### src/rtl/instruction_memaccess.sv
// Memory-access pipeline stage: forwards ALU results, performs one data-bus
// access per load/store, aligns/extends load data, and holds one output entry.
module instruction_memaccess #(
    parameter bit MISALIGN_CHECK = 1'b1
) (
    input  logic        clk,
    input  logic        rstf,
    input  logic [31:0] t_instr,
    input  logic        t_instr_valid,
    output logic        t_instr_ready,
    input  logic [31:0] iPC,
    input  logic [4:0]  iDecodedOP,
    input  logic [31:0] iAluResult,
    input  logic [31:0] iRs2Value,
    output logic [31:0] i_instr,
    output logic        i_instr_valid,
    input  logic        i_instr_ready,
    output logic [31:0] oPC,
    output logic [4:0]  oDecodedOP,
    output logic [31:0] maAlu_rdValue,
    output logic        misalign,
    output logic        dbus_valid,
    input  logic        dbus_ready,
    output logic [31:0] dbus_addr,
    output logic        dbus_we,
    output logic [3:0]  dbus_wstrb,
    output logic [31:0] dbus_wdata,
    input  logic [31:0] dbus_rdata,
    input  logic        dbus_rvalid
);

    localparam int unsigned XLEN  = 32;
    localparam int unsigned OPW   = 5;
    localparam int unsigned STRBW = 4;
    localparam logic [6:0] OPC_LOAD  = 7'b0000011;
    localparam logic [6:0] OPC_STORE = 7'b0100011;

    typedef enum logic [1:0] {IDLE, REQ, WAIT_R, OUT} state_t;

    state_t              state_q, state_d;
    logic [XLEN-1:0]     instr_q, instr_d;
    logic [XLEN-1:0]     pc_q, pc_d;
    logic [OPW-1:0]      op_q, op_d;
    logic [XLEN-1:0]     ea_q, ea_d;
    logic [XLEN-1:0]     rd_q, rd_d;
    logic                mis_q, mis_d;
    logic                ivalid_q, ivalid_d;
    logic                dvalid_q, dvalid_d;
    logic [XLEN-1:0]     addr_q, addr_d;
    logic                we_q, we_d;
    logic [STRBW-1:0]    wstrb_q, wstrb_d;
    logic [XLEN-1:0]     wdata_q, wdata_d;

    logic       accept;
    logic       in_load, in_store, in_mis;
    logic [2:0] in_f3;
    logic [1:0] in_lane;

    // Align and extend the addressed byte/half of a returned word.
    function automatic logic [XLEN-1:0] load_extend(input logic [XLEN-1:0] rdata,
                                                    input logic [2:0] f3,
                                                    input logic [1:0] lane);
        logic [7:0]  b;
        logic [15:0] h;
        b = 8'(rdata >> {lane, 3'b000});
        h = 16'(rdata >> {lane[1], 4'b0000});
        case (f3)
            3'b000:  load_extend = {{24{b[7]}}, b};
            3'b001:  load_extend = {{16{h[15]}}, h};
            3'b100:  load_extend = {24'b0, b};
            3'b101:  load_extend = {16'b0, h};
            default: load_extend = rdata;
        endcase
    endfunction

    // Byte accesses never misalign; undefined funct3 behaves as a word access.
    function automatic logic is_misaligned(input logic is_ld, input logic [2:0] f3,
                                           input logic [1:0] lane);
        if (is_ld) begin
            case (f3)
                3'b000, 3'b100: is_misaligned = 1'b0;
                3'b001, 3'b101: is_misaligned = lane[0];
                default:        is_misaligned = |lane;
            endcase
        end else begin
            case (f3)
                3'b000:  is_misaligned = 1'b0;
                3'b001:  is_misaligned = lane[0];
                default: is_misaligned = |lane;
            endcase
        end
    endfunction

    function automatic logic [STRBW-1:0] store_strb(input logic [2:0] f3, input logic [1:0] lane);
        case (f3)
            3'b000:  store_strb = 4'(4'b0001 << lane);
            3'b001:  store_strb = 4'(4'b0011 << {lane[1], 1'b0});
            default: store_strb = 4'b1111;
        endcase
    endfunction

    function automatic logic [XLEN-1:0] store_data(input logic [2:0] f3, input logic [XLEN-1:0] rs2);
        case (f3)
            3'b000:  store_data = {4{rs2[7:0]}};
            3'b001:  store_data = {2{rs2[15:0]}};
            default: store_data = rs2;
        endcase
    endfunction

    assign t_instr_ready = (state_q == IDLE) | ((state_q == OUT) & i_instr_ready);
    assign accept        = t_instr_valid & t_instr_ready;
    assign in_load       = (t_instr[6:0] == OPC_LOAD);
    assign in_store      = (t_instr[6:0] == OPC_STORE);
    assign in_f3         = t_instr[14:12];
    assign in_lane       = iAluResult[1:0];
    assign in_mis        = MISALIGN_CHECK & is_misaligned(in_load, in_f3, in_lane);

    // Next-state and next-output logic; a new accept overrides the state step.
    always_comb begin
        state_d  = state_q;
        instr_d  = instr_q;
        pc_d     = pc_q;
        op_d     = op_q;
        ea_d     = ea_q;
        rd_d     = rd_q;
        mis_d    = mis_q;
        ivalid_d = ivalid_q;
        dvalid_d = dvalid_q;
        addr_d   = addr_q;
        we_d     = we_q;
        wstrb_d  = wstrb_q;
        wdata_d  = wdata_q;

        case (state_q)
            REQ: begin
                if (dbus_ready) begin
                    dvalid_d = 1'b0;
                    we_d     = 1'b0;
                    wstrb_d  = '0;
                    if (instr_q[6:0] == OPC_STORE) begin
                        rd_d     = ea_q;
                        ivalid_d = 1'b1;
                        state_d  = OUT;
                    end else if (dbus_rvalid) begin
                        rd_d     = load_extend(dbus_rdata, instr_q[14:12], ea_q[1:0]);
                        ivalid_d = 1'b1;
                        state_d  = OUT;
                    end else begin
                        state_d = WAIT_R;
                    end
                end
            end
            WAIT_R: begin
                if (dbus_rvalid) begin
                    rd_d     = load_extend(dbus_rdata, instr_q[14:12], ea_q[1:0]);
                    ivalid_d = 1'b1;
                    state_d  = OUT;
                end
            end
            OUT: begin
                if (i_instr_ready) begin
                    ivalid_d = 1'b0;
                    mis_d    = 1'b0;
                    state_d  = IDLE;
                end
            end
            default: ;
        endcase

        if (accept) begin
            instr_d = t_instr;
            pc_d    = iPC;
            op_d    = iDecodedOP;
            ea_d    = iAluResult;
            mis_d   = 1'b0;
            if (in_load | in_store) begin
                if (in_mis) begin
                    mis_d    = 1'b1;
                    rd_d     = '0;
                    ivalid_d = 1'b1;
                    state_d  = OUT;
                end else begin
                    ivalid_d = 1'b0;
                    dvalid_d = 1'b1;
                    addr_d   = {iAluResult[31:2], 2'b00};
                    we_d     = in_store;
                    wstrb_d  = in_store ? store_strb(in_f3, in_lane) : '0;
                    if (in_store) begin
                        wdata_d = store_data(in_f3, iRs2Value);
                    end
                    state_d = REQ;
                end
            end else begin
                rd_d     = iAluResult;
                ivalid_d = 1'b1;
                state_d  = OUT;
            end
        end
    end

    always_ff @(posedge clk) begin
        if (!rstf) begin
            state_q  <= IDLE;
            instr_q  <= '0;
            pc_q     <= '0;
            op_q     <= '0;
            ea_q     <= '0;
            rd_q     <= '0;
            mis_q    <= 1'b0;
            ivalid_q <= 1'b0;
            dvalid_q <= 1'b0;
            addr_q   <= '0;
            we_q     <= 1'b0;
            wstrb_q  <= '0;
            wdata_q  <= '0;
        end else begin
            state_q  <= state_d;
            instr_q  <= instr_d;
            pc_q     <= pc_d;
            op_q     <= op_d;
            ea_q     <= ea_d;
            rd_q     <= rd_d;
            mis_q    <= mis_d;
            ivalid_q <= ivalid_d;
            dvalid_q <= dvalid_d;
            addr_q   <= addr_d;
            we_q     <= we_d;
            wstrb_q  <= wstrb_d;
            wdata_q  <= wdata_d;
        end
    end

    assign i_instr       = instr_q;
    assign i_instr_valid = ivalid_q;
    assign oPC           = pc_q;
    assign oDecodedOP    = op_q;
    assign maAlu_rdValue = rd_q;
    assign misalign      = mis_q;
    assign dbus_valid    = dvalid_q;
    assign dbus_addr     = addr_q;
    assign dbus_we       = we_q;
    assign dbus_wstrb    = wstrb_q;
    assign dbus_wdata    = wdata_q;

endmodule

### config.mk
export PLATFORM = asap7
export DESIGN_NAME = instruction_memaccess
export DESIGN_NICKNAME = d
export VERILOG_FILES = /design/src/rtl/instruction_memaccess.sv
export SDC_FILE = /design/constraint.sdc
export NUM_CORES = 1
export LEC_CHECK = 0
export BUFFER_PORTS_ARGS = -buffer_cell BUFx3_ASAP7_75t_R
export CAP_MARGIN = 15
export CORE_ASPECT_RATIO = 2
export CORE_MARGIN = 1
export CORE_UTILIZATION = 59
export CORNER = BC
export DETAILED_ROUTE_END_ITERATION = 10
export PLACE_DENSITY = 0.84
export SYNTH_ARGS = -nofsm -noshare
export SYNTH_HDL_FRONTEND = slang
export SYNTH_SLANG_ARGS = --single-unit
### constraint.sdc
# times in ps, capacitances in fF
create_clock -name clk -period 560 [get_ports clk]
set_clock_uncertainty 20 [all_clocks]
set_input_delay 28 -clock clk [delete_from_list [all_inputs] [get_ports clk]]
set_output_delay 28 -clock clk [all_outputs]
set_load 1 [all_outputs]
== Word-level counts from Yosys, hierarchy flattened ==
Index checks and enable logic that the tools add are counted.
Word-level totals
  register bits: 205
  word-level logic and storage cells: 100
  input port bits: 171
  output and inout port bits: 174
Cells by class
  equal/unequal tests: 15
  muxes and demuxes: 49
  reduce and logical (&&, ||, !) cells: 14
  shifts and indexed selects: 4
  bitwise gates (word level): 5
Operators by type and width (number)
  32-bit two-way mux: 6
  32-bit one-hot mux with 2 select lines: 2
  32-bit one-hot mux with 4 select lines: 1
  32-bit by 5-bit right shift with 16-bit output: 1
  32-bit by 5-bit right shift with 8-bit output: 1
  4-bit two-way mux: 6
  1-bit two-way mux: 23
  7-bit by 6-bit equality test with 1-bit output, second input constant: 2
  3-bit equality test, second input constant: 4
  2-bit two-way mux: 6
  3-bit != test, second input constant: 3
  4-bit one-hot mux with 2 select lines: 1
  4-bit AND reduction: 2
  7-bit by 2-bit equality test with 1-bit output, second input constant: 1
  3-bit by 1-bit equality test with 1-bit output, second input constant: 2
  3-bit zero test: 2
  2-bit one-hot mux with 3 select lines: 1
  3-bit AND reduction: 2
  2-bit OR reduction: 3
  2-bit equality test, second input constant: 2
  1-bit one-hot mux with 2 select lines: 2
  2-bit nonzero test: 2
  4-bit nonzero test: 1
  1-bit by 2-bit << shifter with 4-bit output, first input constant: 1
  other kinds (8): 10

== Longest topological paths before layout ==
Gate-level depths: netlist of the first run.
  word-level depth: 9
  gate-level depth with buffers: 11
  depth with buffers taken out: 7

== Worst setup path before layout of the first run ==
OpenSTA, ideal clock, no wires.
  kind: flip-flop to flip-flop
  from: register ea_q[1]
  to: register rd_q[22], in the netlist maAlu_rdValue[22]
  arrival time: 204.2 ps
  setup slack: 320.7 ps
  clock period less this slack: 239.3 ps
  setup time: 15.0 ps
  data required time: 525.0 ps
  cell stages (with the launch flop): 12
  cell sequence: DFFHQNx1 > BUFx6f > AND2x4 > AO21x2 > AND3x2 > BUFx6f > AOI211x1 > BUFx6f > BUFx12f > OAI21x1 > AO21x1 > OA21x2
On the way
  cells in the longest elaborated chain, start to end: 9
  elaborated cells between the ends (all ways): 10
  classes of those cells: shift (2); mux (8)
Ends and longest elaborated chain
  start: declaration: line 44  | logic [XLEN-1:0] ea_q, ea_d;
  start signal: assignment: line 207  | ea_q <= '0;
  start signal: assignment: line 221  | ea_q <= ea_d;
  32-bit by 5-bit right shift with 16-bit output / 32-bit by 5-bit right shift with 8-bit output (equally long branches): line 66, 65
  32-bit one-hot mux with 4 select lines (*): line 67  | case (f3)
  32-bit two-way mux (*): line 144  | end else if (dbus_rvalid) begin
  32-bit two-way mux: line 140  | if (instr_q[6:0] == OPC_STORE) begin
  32-bit two-way mux: line 136  | if (dbus_ready) begin
  32-bit one-hot mux with 2 select lines (*): line 134  | case (state_q)
  32-bit two-way mux: line 177  | if (in_mis) begin
  32-bit two-way mux: line 176  | if (in_load | in_store) begin
  32-bit two-way mux (*): line 170  | if (accept) begin
  end signal: assignment: line 222  | rd_q <= rd_d;
  end: declaration: line 45  | logic [XLEN-1:0] rd_q, rd_d;
Every way passes the cells marked *; elsewhere a longest branch is shown, timed or not.
A chain may end at the register's enable or synchronous reset.

== Worst setup path after layout of the first run ==
  from: register state_q[1]
  to: register wdata_q[4], in the netlist dbus_wdata[4]
On the way
  cells in the longest elaborated chain, start to end: 5
  elaborated cells between the ends (all ways): 6
  classes of those cells: eq/ne (1); bitwise (3); reduce/logical (2)
Ends and longest elaborated chain
  start: declaration: line 40  | state_t state_q, state_d;
  start signal: assignment: line 217  | state_q <= state_d;
  2-bit equality test: line 110  | assign t_instr_ready = (state_q == IDLE) | ((state_q == OUT) & i_instr_ready);
  1-bit bitwise AND: line 110
  1-bit OR (*): line 110
  1-bit bitwise AND (*): line 111  | assign accept = t_instr_valid & t_instr_ready;
  4-bit AND reduction (no source line) (*)
  end signal: assignment: line 229  | wdata_q <= wdata_d;
  end: declaration: line 52  | logic [XLEN-1:0] wdata_q, wdata_d;
Marked as above.

==> results.py, run 1 <==
metrics = {
    "synth": {
        "ys_warn_count": 1,
        "syn_area_per_cell_um2": 0.120,
        "synth_top_area_share": 0.358,
        "post_synth_num_cell_types": 39,
        "seq_area_frac_synth": 0.358,
        "syn_inst": 1393,
        "netlist_area_um2": 167,
        "synth_area_leaders": "DFFHQNx1, OA211x2, AO21x1",
        "yosysTopAreaCell": "DFFHQNx1",
        "ys_ff_latch": 205,
    },
    "critical_path": {
        "critical_path.max_fanout": 62,
        "required_ps": 591,
        "startpoint_type": "flip-flop",
        "worstPathArrival_ps": 416,
        "cp-end-kind": "flip-flop",
        "rr_worst_depth": 7,
        "path_class": "flip-flop to flip-flop",
    },
    "sta": {
        "tightest_slew_ps": 226,
        "final.min_clock_period_ps": 385,
        "finalCritPeriodShare": 0.688,
        "holdWs_ps": -1.29,
        "relSlewSlack": 0.294,
        "hold_viol_final": 6,
        "fmax_ghz": 2.59,
        "rsz0062_at_grt": "false",
        "setup-tns-final_ps": 0,
        "drv_slew": 0,
        "finalSetupViolCount": 0,
    },
    "layout": {
        "fin_area_um2": 227,
        "finish.utilization": 0.819,
        "layout-drive-gt1-share": 0.579,
        "area_growth_pct": 36.2,
        "multi_input_area_um2": 88.3,
        "fill_cells": 1156,
        "antenna_cells": 0,
        "register_area_um2": 59.8,
        "final_cells": 2230,
        "final_nets": 2223,
    },
    "pwr": {
        "internal_power_mw": 1.30,
        "sw_frac_of_total": 0.325,
        "pwr-share-comb": 0.426,
        "pwr-share-clk": 0.198,
        "p_sw_mw": 0.629,
        "total_leakage_power_nw": 149,
        "seq_power_share": 0.376,
        "p_per_area_nw_per_um2": 8500,
        "vdd_drop_max_mv": 3.48,
    },
    "detailed_routing": {
        "vias": 16800,
        "drc": 0,
        "viasPerCell": 7.54,
        "drt_iter0_drc": 361,
        "ant_nets": 0,
        "dr.pass1.iters": 4,
        "wl_m3_mm": 2.97,
        "routedLengthm2_mm": 1.56,
        "wirelength_mm": 5.63,
        "wire_per_inst_um": 2.52,
        "wl_m4_um": 784,
    },
    "die": {
        "core-area_um2": 278,
        "die_y_um": 25.8,
        "num_rows": 87,
        "die_area_um2": 358,
        "pin_count": 345,
        "start_util": 0.601,
        "die_w_um": 13.9,
    },
    "clocking": {
        "cts_htree_levels": 1,
        "clockBufferDepth": 3,
        "numCtsBuffers": 11,
        "clkTransAtPathRegs_ps": 29,
        "cts_setup_buffers": 0,
        "insertion_delay_ps": 61,
        "cts_tree": "done",
        "cts_root_buffer": "BUFx8",
        "clock_sinks": 205,
    },
    "placement": {
        "portBuffers": 342,
        "dp.cells": 1795,
        "hpwl_mm": 3.29,
        "place_congestion": 0.579,
        "dpl-instance-area_um2": 193,
    },
    "worst_hold_path": {
        "min_path_type": "input pin to flip-flop",
        "holdPathStages": 5,
    },
    "grt": {
        "grt-ovfl-total": 0,
        "grt_max_degree": 134,
        "grt_first_pass_wirelength_mm": 8.22,
        "grt.total_usage": 0.178,
        "grt_pass1_vias": 15400,
    },
    "run_status": {
        "status": "complete, but fails checks",
        "violations": "hold timing",
    },
    "job": {
        "maxCapViolCount": 0,
    },
}
## cells by family (layout without fill, tap and decap cells)
| family | count (synthesis) | in the layout | share of synthesized area |
|---|---|---|---|
| AOI/OAI and AO/OA | 565 | 565 | 0.367 |
| buffers and inverters | 322 | 984 | 0.113 |
| DFF | 205 | 205 | 0.358 |
| other | 1 | 2 | 0.000262 |
| and+or+nand+nor | 300 | 300 | 0.162 |
## Yosys cell counts, drive strengths merged
cell type and n:
OA211 163, AND3 24, OAI21 43, AO221 11, AND4 2, NAND3 2, AND5 5, NAND2 50
OR5 1, AO22 2, BUF 123, AOI21 10, NOR2 45, OAI22 22, OA222 16, OR4 8
DFFHQN 205, OR3 23, INV 199, AO21 209, OA31 1, OR2 35, AND2 105, AOI211 7
AOI22 1, OA21 70, AO32 10, TIELO 1
## metal layers
metal  track usage  vias to the layer above  share of wire
M5          0.0605                        2          0.054
M1               -                     6112              -
M3           0.396                     1696           0.53
M7               0                        -              0
M2           0.341                     8726           0.28
M4          0.0624                      275           0.14
M6               0                        0              0
## power by group through the flow
stage	Clock [mW]	Sequential [mW]	Combinational, mW
global placement	0	0.743	0.691
global route	0.391	0.730	0.847
CTS	0.379	0.726	0.790
detailed placement	0	0.744	0.695
floorplan	0	0.732	0.542
finish	0.382	0.727	0.824
## registers in the layout (all words and copies together) (netlist names)
signal	cells
maAlu_rdValue	32
dbus_valid	1
ea_q	32
misalign	1
state_q	2
dbus_we	1
dbus_wdata	32
oDecodedOP	5
i_instr	32
dbus_wstrb	4
oPC	32
i_instr_valid	1
dbus_addr	30
## stage by stage
stage	setup WS [ps]	power, mW
after floorplan	321	1.27
after global placement	194	1.43
after detailed placement	191	1.44
after CTS	191	1.89
after global routing	170	1.97
final	175	1.93
## what timing repair did
item / 4_1_cts / 5_1_grt
resized for setup: 0 / 0
hold buffers: 364 / 54
hold endpoints to repair: 202 / 39
## final cells by class
cell class	count	share of cell area
clock buffers	17	0.0171
inverters	199	0.0388
multi-input cells	865	0.388
flip-flops and latches	205	0.263
well taps	174	0.0223
tie cells	2	0.000385
repair buffers	768	0.270
## cells in the final DEF, fill, tap and decap left out, types with 7 or more instances in the layout
cell	count
AO221x1	11
BUFx3	347
NOR2x1	45
AOI211x1	7
OR2x2	35
INVx1	192
OA21x2	70
BUFx16f	9
OR4x1	8
OA211x2	163
OA222x2	16
NAND2x1	48
AND2x2	102
AO21x1	205
AOI21x1	10
OAI21x1	43
OR3x1	23
DFFHQNx1	205
AO32x1	10
AND3x1	22
OAI22x1	22
BUFx2	421
## final timing paths
kind | startpoint | endpoint | slack [ps]
worst max-delay path | state_q[1]$_SDFFE_PN0P_ | dbus_wdata[4]$_SDFFE_PN0P_ | 175
worst min-delay path | iPC[27] | oPC[27]$_SDFFE_PN0P_ | -1
worst min register to register | dbus_wstrb[3]$_SDFF_PN0_ | dbus_wstrb[3]$_SDFF_PN0_ | 28
worst max register to register | state_q[1]$_SDFFE_PN0P_ | dbus_wdata[4]$_SDFFE_PN0P_ | 175
## worst max-delay path: stages (launching register included)
cell and delay (ps):
DFFHQNx1 62, NOR2x1 29, AO21x2 47, AND2x4 31, AND2x4 44, NAND2x2 65
OR2x2 28, OA211x2 20
Note: power is estimated with default switching activity, not from simulation.
==> run 2: changes to the inputs <==
--- a/config.mk
+++ b/config.mk
@@ -9,10 +9,10 @@
 export CAP_MARGIN = 15
 export CORE_ASPECT_RATIO = 2
 export CORE_MARGIN = 1
-export CORE_UTILIZATION = 59
+export CORE_UTILIZATION = 49
 export CORNER = BC
 export DETAILED_ROUTE_END_ITERATION = 10
-export PLACE_DENSITY = 0.84
+export PLACE_DENSITY = 0.75
 export SYNTH_ARGS = -nofsm -noshare
 export SYNTH_HDL_FRONTEND = slang
 export SYNTH_SLANG_ARGS = --single-unit
==> constraint.sdc (replaced) <==
# times in ps, capacitances in fF
create_clock -name clk -period 317 [get_ports clk]
set_clock_uncertainty 20 [all_clocks]
set_input_delay 15.85 -clock clk [delete_from_list [all_inputs] [get_ports clk]]
set_output_delay 15.85 -clock clk [all_outputs]
set_load 1 [all_outputs]
==> run 2 against run 1 <==
  * The flow finishes with violations (slew limit, setup timing)
  * Utilization decreased by 9.2 points
  * Via count up 4.9%
  * Critical path depth fell by 1
  * Clock power increased by 110%
  * Sequential cell count is the same
  * Combinational power is 86% higher
  * Routed wire length grew 4.1%
==> results.py, run 2 (synthesized netlist as in run 1, its figures left out) <==
metrics = {
    "pwr": {
        "p_per_area_nw_per_um2": 14800,
        "vdd_drop_max_mv": 5.59,
        "total_leakage_power_nw": 163,
        "p_total_mw": 3.63,
    },
    "sta": {
        "relSlewSlack": -0.533,
        "setup_ws_ps": -118,
        "finalCritPeriodShare": 1.37,
        "hold_viol_final": 0,
        "holdWs_ps": 0.00430,
        "fmax_ghz": 2.30,
        "finalSetupViolCount": 75,
        "tightest_slew_ps": 491,
        "drv_slew": 64,
        "setup-tns-final_ps": -4044,
        "final.min_clock_period_ps": 435,
    },
    "critical_path": {
        "path_class": "flip-flop to flip-flop",
        "rr_worst_depth": 6,
        "startpoint_type": "flip-flop",
        "required_ps": 353,
        "rr_endpoint": "ea_q[23]$_SDFFE_PN0P_",
        "cp-end-kind": "flip-flop",
        "critical_path.max_fanout": 133,
        "crit_start": "state_q[0]$_SDFFE_PN0P_",
        "worstPathArrival_ps": 471,
        "rrSetupSlack_ps": -118,
        "rr_startpoint": "state_q[0]$_SDFFE_PN0P_",
    },
    "detailed_routing": {
        "wire_per_inst_um": 2.38,
        "wirelength_mm": 5.86,
        "ant_nets": 0,
        "drt_iter0_drc": 471,
        "vias": 17600,
        "dr.pass1.iters": 4,
        "viasPerCell": 7.17,
        "drc": 0,
    },
    "clocking": {
        "clkTransAtPathRegs_ps": 18,
        "cts_root_buffer": "BUFx8",
        "cts_tree": "done",
        "cts_htree_levels": 1,
        "clock_sinks": 205,
        "insertion_delay_ps": 62,
        "clockBufferDepth": 3,
        "numCtsBuffers": 12,
    },
    "layout": {
        "area_growth_pct": 47.0,
        "finish.utilization": 0.727,
        "antenna_cells": 0,
        "layout-drive-gt1-share": 0.619,
        "final_cell_mix": "BUFx2, BUFx3, AO21x1",
        "final_nets": 2433,
        "final_common_cell": "BUFx2",
    },
    "placement": {
        "portBuffers": 342,
        "place_ws_ps": 34.0,
        "place_congestion": 0.593,
        "hpwl_mm": 3.44,
    },
    "worst_hold_path": {
        "hold_path.startpoint": "dbus_rdata[24]",
        "holdPathStages": 7,
        "min_path_type": "input pin to flip-flop",
        "holdPathEnd": "maAlu_rdValue[24]$_SDFF_PN0_",
    },
    "grt": {
        "grt-ovfl-total": 0,
        "grt.total_usage": 0.144,
        "grt_first_pass_wirelength_mm": 7.94,
        "grt_pass1_vias": 15200,
        "grt_max_degree": 134,
    },
    "run_status": {
        "violations": "slew limit, setup timing",
        "status": "complete, but fails checks",
    },
    "die": {
        "num_rows": 96,
        "die_y_um": 28.1,
        "die_area_um2": 423,
        "core-area_um2": 337,
        "start_util": 0.495,
        "pin_count": 345,
        "die_w_um": 15.1,
    },
    "job": {
        "maxCapViolCount": 0,
    },
}
[run 2: changes by cell type in the layout (fill, tap and decap cells not counted), sizes merged]
| cell | change |
|---|---|
| BUF | +210 |
| INV | +2 |
[run 2: worst max-delay path, stage by stage (launching register included)]
cell and delay [ps]:
DFFHQNx2 56, NOR2x1 23, AO21x2 32, NAND2x2 12
BUFx24 25, OA211x2 88, BUFx2 17
[run 2: per-stage QoR]
stage	std cells	instance area [µm²]
floorplan	1394	167
global route	2460	245
CTS	2224	228
detailed placement	1830	196
global placement	1830	196
finish	2460	245
[run 2: final cells by class]
class,instances,area [µm²]
clock buffers,18,5.07
clock inverters,2,0.146
fillers,1500,92.0
inverters,199,8.84
multi-input cells,865,88.4
flip-flops and latches,205,59.8
well taps,192,5.60
tie cells,2,0.0875
repair buffers,977,77.4
[run 2: how the worst max path moves through the flow]
stage / to / slack, ps / cells past startpoint
finish: ea_q[23]$_SDFFE_PN0P_ / -118 / 6
global route: i_instr[9]$_SDFFE_PN0P_ / -111 / 6
CTS: t_instr_ready / 3 / 4
detailed placement: dbus_wdata[6]$_SDFFE_PN0P_ / 34 / 7
global placement: dbus_wdata[6]$_SDFFE_PN0P_ / 38 / 7
floorplan: maAlu_rdValue[22]$_SDFF_PN0_ / 78 / 11
[run 2: repair_timing]
action	CTS	global route
endpoints found under the hold margin	204	133
setup buffers	0	2
resized for setup	0	4
endpoints found under the setup margin	0	17
hold buffers	374	234
[run 2: per-layer routing]
layer	vias up	wire, µm	GRT usage	share of wire
M5	0	257	0.0384	0.044
M7	-	0	0	0
M2	9201	1700	0.285	0.29
M6	0	0	0	0
M3	1611	3100	0.323	0.53
M4	288	801	0.0508	0.14
M1	6534	-	-	-
[run 2: power breakdown]
group / internal (mW) / switching, mW
registers: 1.19 / 0.0953
logic: 0.845 / 0.688
clock network: 0.454 / 0.361
total: 2.48 / 1.14
==> run 3: changes to the inputs <==
--- a/config.mk
+++ b/config.mk
@@ -5,7 +5,7 @@
 export SDC_FILE = /design/constraint.sdc
 export NUM_CORES = 1
 export LEC_CHECK = 0
-export BUFFER_PORTS_ARGS = -buffer_cell BUFx3_ASAP7_75t_R
+export BUFFER_PORTS_ARGS = -buffer_cell BUFx4_ASAP7_75t_R
 export CAP_MARGIN = 15
 export CORE_ASPECT_RATIO = 2
 export CORE_MARGIN = 1
==> run 3 against run 2 <==
  * Maximum frequency up 40%
  * Via count down 2.3%
  * Largest cell class unchanged
  * Hold slack about the same
  * Routed wire length down 4.1%
  * Largest power group unchanged
  * Sequential share of layout area down 0.052 points
  * Non-clock buffer count down 50
  * The run now ends clean
  * Combinational power about the same
  * Utilization up 0.12 points
  * Global-route usage about the same
  * Design area up 0.17%
==> results.py, run 3 (synthesized netlist as in run 1, its figures left out) <==
metrics = {
    "detailed_routing": {
        "drt_iter0_drc": 459,
        "vias": 17200,
        "wl_m4_um": 744,
        "routedLengthm2_mm": 1.67,
        "wl_m3_mm": 2.95,
        "viasPerCell": 7.15,
        "wire_per_inst_um": 2.33,
        "dr.pass1.iters": 5,
        "drc": 0,
        "ant_nets": 0,
        "wirelength_mm": 5.62,
    },
    "sta": {
        "hold_viol_final": 0,
        "fmax_ghz": 3.22,
        "finalCritPeriodShare": 0.978,
        "tightest_slew_ps": 169,
        "rsz0062_at_grt": "false",
        "setup-tns-final_ps": 0,
        "finalSetupViolCount": 0,
        "drv_slew": 0,
        "setup_ws_ps": 6.87,
        "final.min_clock_period_ps": 310,
        "relSlewSlack": 0.472,
    },
    "pwr": {
        "seq_power_share": 0.361,
        "p_total_mw": 3.54,
        "p_per_area_nw_per_um2": 14400,
        "internal_power_mw": 2.40,
        "total_leakage_power_nw": 162,
        "sw_frac_of_total": 0.321,
        "pwr-share-comb": 0.430,
        "vdd_drop_max_mv": 5.59,
        "pwr-share-clk": 0.209,
        "p_sw_mw": 1.14,
    },
    "layout": {
        "final_nets": 2383,
        "register_area_um2": 59.8,
        "antenna_cells": 0,
        "layout-drive-gt1-share": 0.609,
        "fill_cells": 1517,
        "area_growth_pct": 47.2,
        "final_common_cell": "BUFx2",
        "finish.utilization": 0.728,
        "multi_input_area_um2": 88.3,
        "final_cell_mix": "BUFx2, BUFx4, AO21x1, DFFHQNx1, INVx1",
    },
    "clocking": {
        "cts_tree": "done",
        "clock_sinks": 205,
        "insertion_delay_ps": 63,
        "clkTransAtPathRegs_ps": 21,
        "cts_htree_levels": 1,
        "clockBufferDepth": 3,
        "numCtsBuffers": 12,
        "cts_root_buffer": "BUFx8",
    },
    "grt": {
        "grt-ovfl-total": 0,
        "grt_first_pass_wirelength_mm": 7.90,
        "grt.total_usage": 0.144,
        "grt_pass1_vias": 15200,
        "grt_max_degree": 96,
    },
    "die": {
        "die_y_um": 28.1,
        "die_area_um2": 423,
        "start_util": 0.495,
        "pin_count": 345,
        "die_w_um": 15.1,
        "num_rows": 96,
        "core-area_um2": 337,
    },
    "critical_path": {
        "startpoint_type": "flip-flop",
        "required_ps": 281,
        "critical_path.max_fanout": 67,
        "path_class": "flip-flop to primary output",
        "cp-end-kind": "primary output",
        "worstPathArrival_ps": 274,
    },
    "placement": {
        "hpwl_mm": 3.48,
        "portBuffers": 342,
        "place_congestion": 0.601,
        "place_ws_ps": 48.2,
    },
    "job": {
        "maxCapViolCount": 0,
    },
    "run_status": {
        "status": "finished, final reports clean",
    },
    "worst_hold_path": {
        "min_path_type": "input pin to flip-flop",
    },
}
run 3: cell count changes in the layout (fill, tap and decap cells not counted), sizes merged:
| cell | delta |
|---|---|
| BUF | -53 |
| CKINVDC | +1 |
| INV | +1 |
run 3: final cells by class:
class / instances / area share
multi-input cells: 865 / 0.359
repair buffers: 927 / 0.319
flip-flops and latches: 205 / 0.243
inverters: 199 / 0.0360
well taps: 192 / 0.0228
clock buffers: 15 / 0.0164
clock inverters: 4 / 0.00255
tie cells: 2 / 0.000356
run 3: final timing paths:
| kind | startpoint | end | slack [ps] | cells past startpoint |
|---|---|---|---|---|
| worst max register to register | state_q[1]$_SDFFE_PN0P_ | i_instr[1]$_SDFFE_PN0P_ | 29 | 6 |
| worst min register to register | dbus_wstrb[0]$_SDFF_PN0_ | dbus_wstrb[0]$_SDFF_PN0_ | 27 | 2 |
| worst min-delay path | iAluResult[3] | dbus_addr[3]$_SDFFE_PN0P_ | 0.04 | 6 |
| worst max-delay path | state_q[1]$_SDFFE_PN0P_ | t_instr_ready | 7 | 4 |
run 3: through the flow:
step	std cells	area (µm²)	hold WS, ps
finish	2409	246	0.0365
global route	2409	246	-0.0951
CTS	2229	233	-29.3
detailed placement	1836	201	20.7
global placement	1836	201	20.3
floorplan	1394	167	1.05
run 3: metal layers:
layer | vias to the layer above | part of all wire | GRT usage
M5 | 0 | 0.044 | 0.0441
M3 | 1507 | 0.53 | 0.318
M7 | - | 0 | 0
M2 | 9049 | 0.30 | 0.280
M1 | 6433 | - | -
M6 | 0 | 0 | 0
M4 | 247 | 0.13 | 0.0544
run 3: power groups by stage:
stage                     combinational (mW)  sequential (mW)  clock [mW]
after CTS                               1.44             1.28       0.740
after global routing                    1.57             1.28       0.762
after floorplan                        0.957             1.29           0
after global placement                  1.27             1.31           0
final                                   1.52             1.28       0.740
after detailed placement                1.27             1.31           0
run 3: repair_timing:
item                                    in CTS  in global routing
resized for setup                            0                  1
hold buffers                               374                180
setup buffers                                0                  0
endpoints found under the setup margin       0                  1
hold endpoints to repair                   204                121
run 3: worst max-delay path: stages, from the launching register on:
cell	delay [ps]
DFFHQNx1	48
NOR2x1	22
AO21x2	33
BUFx4	41
BUFx4	42
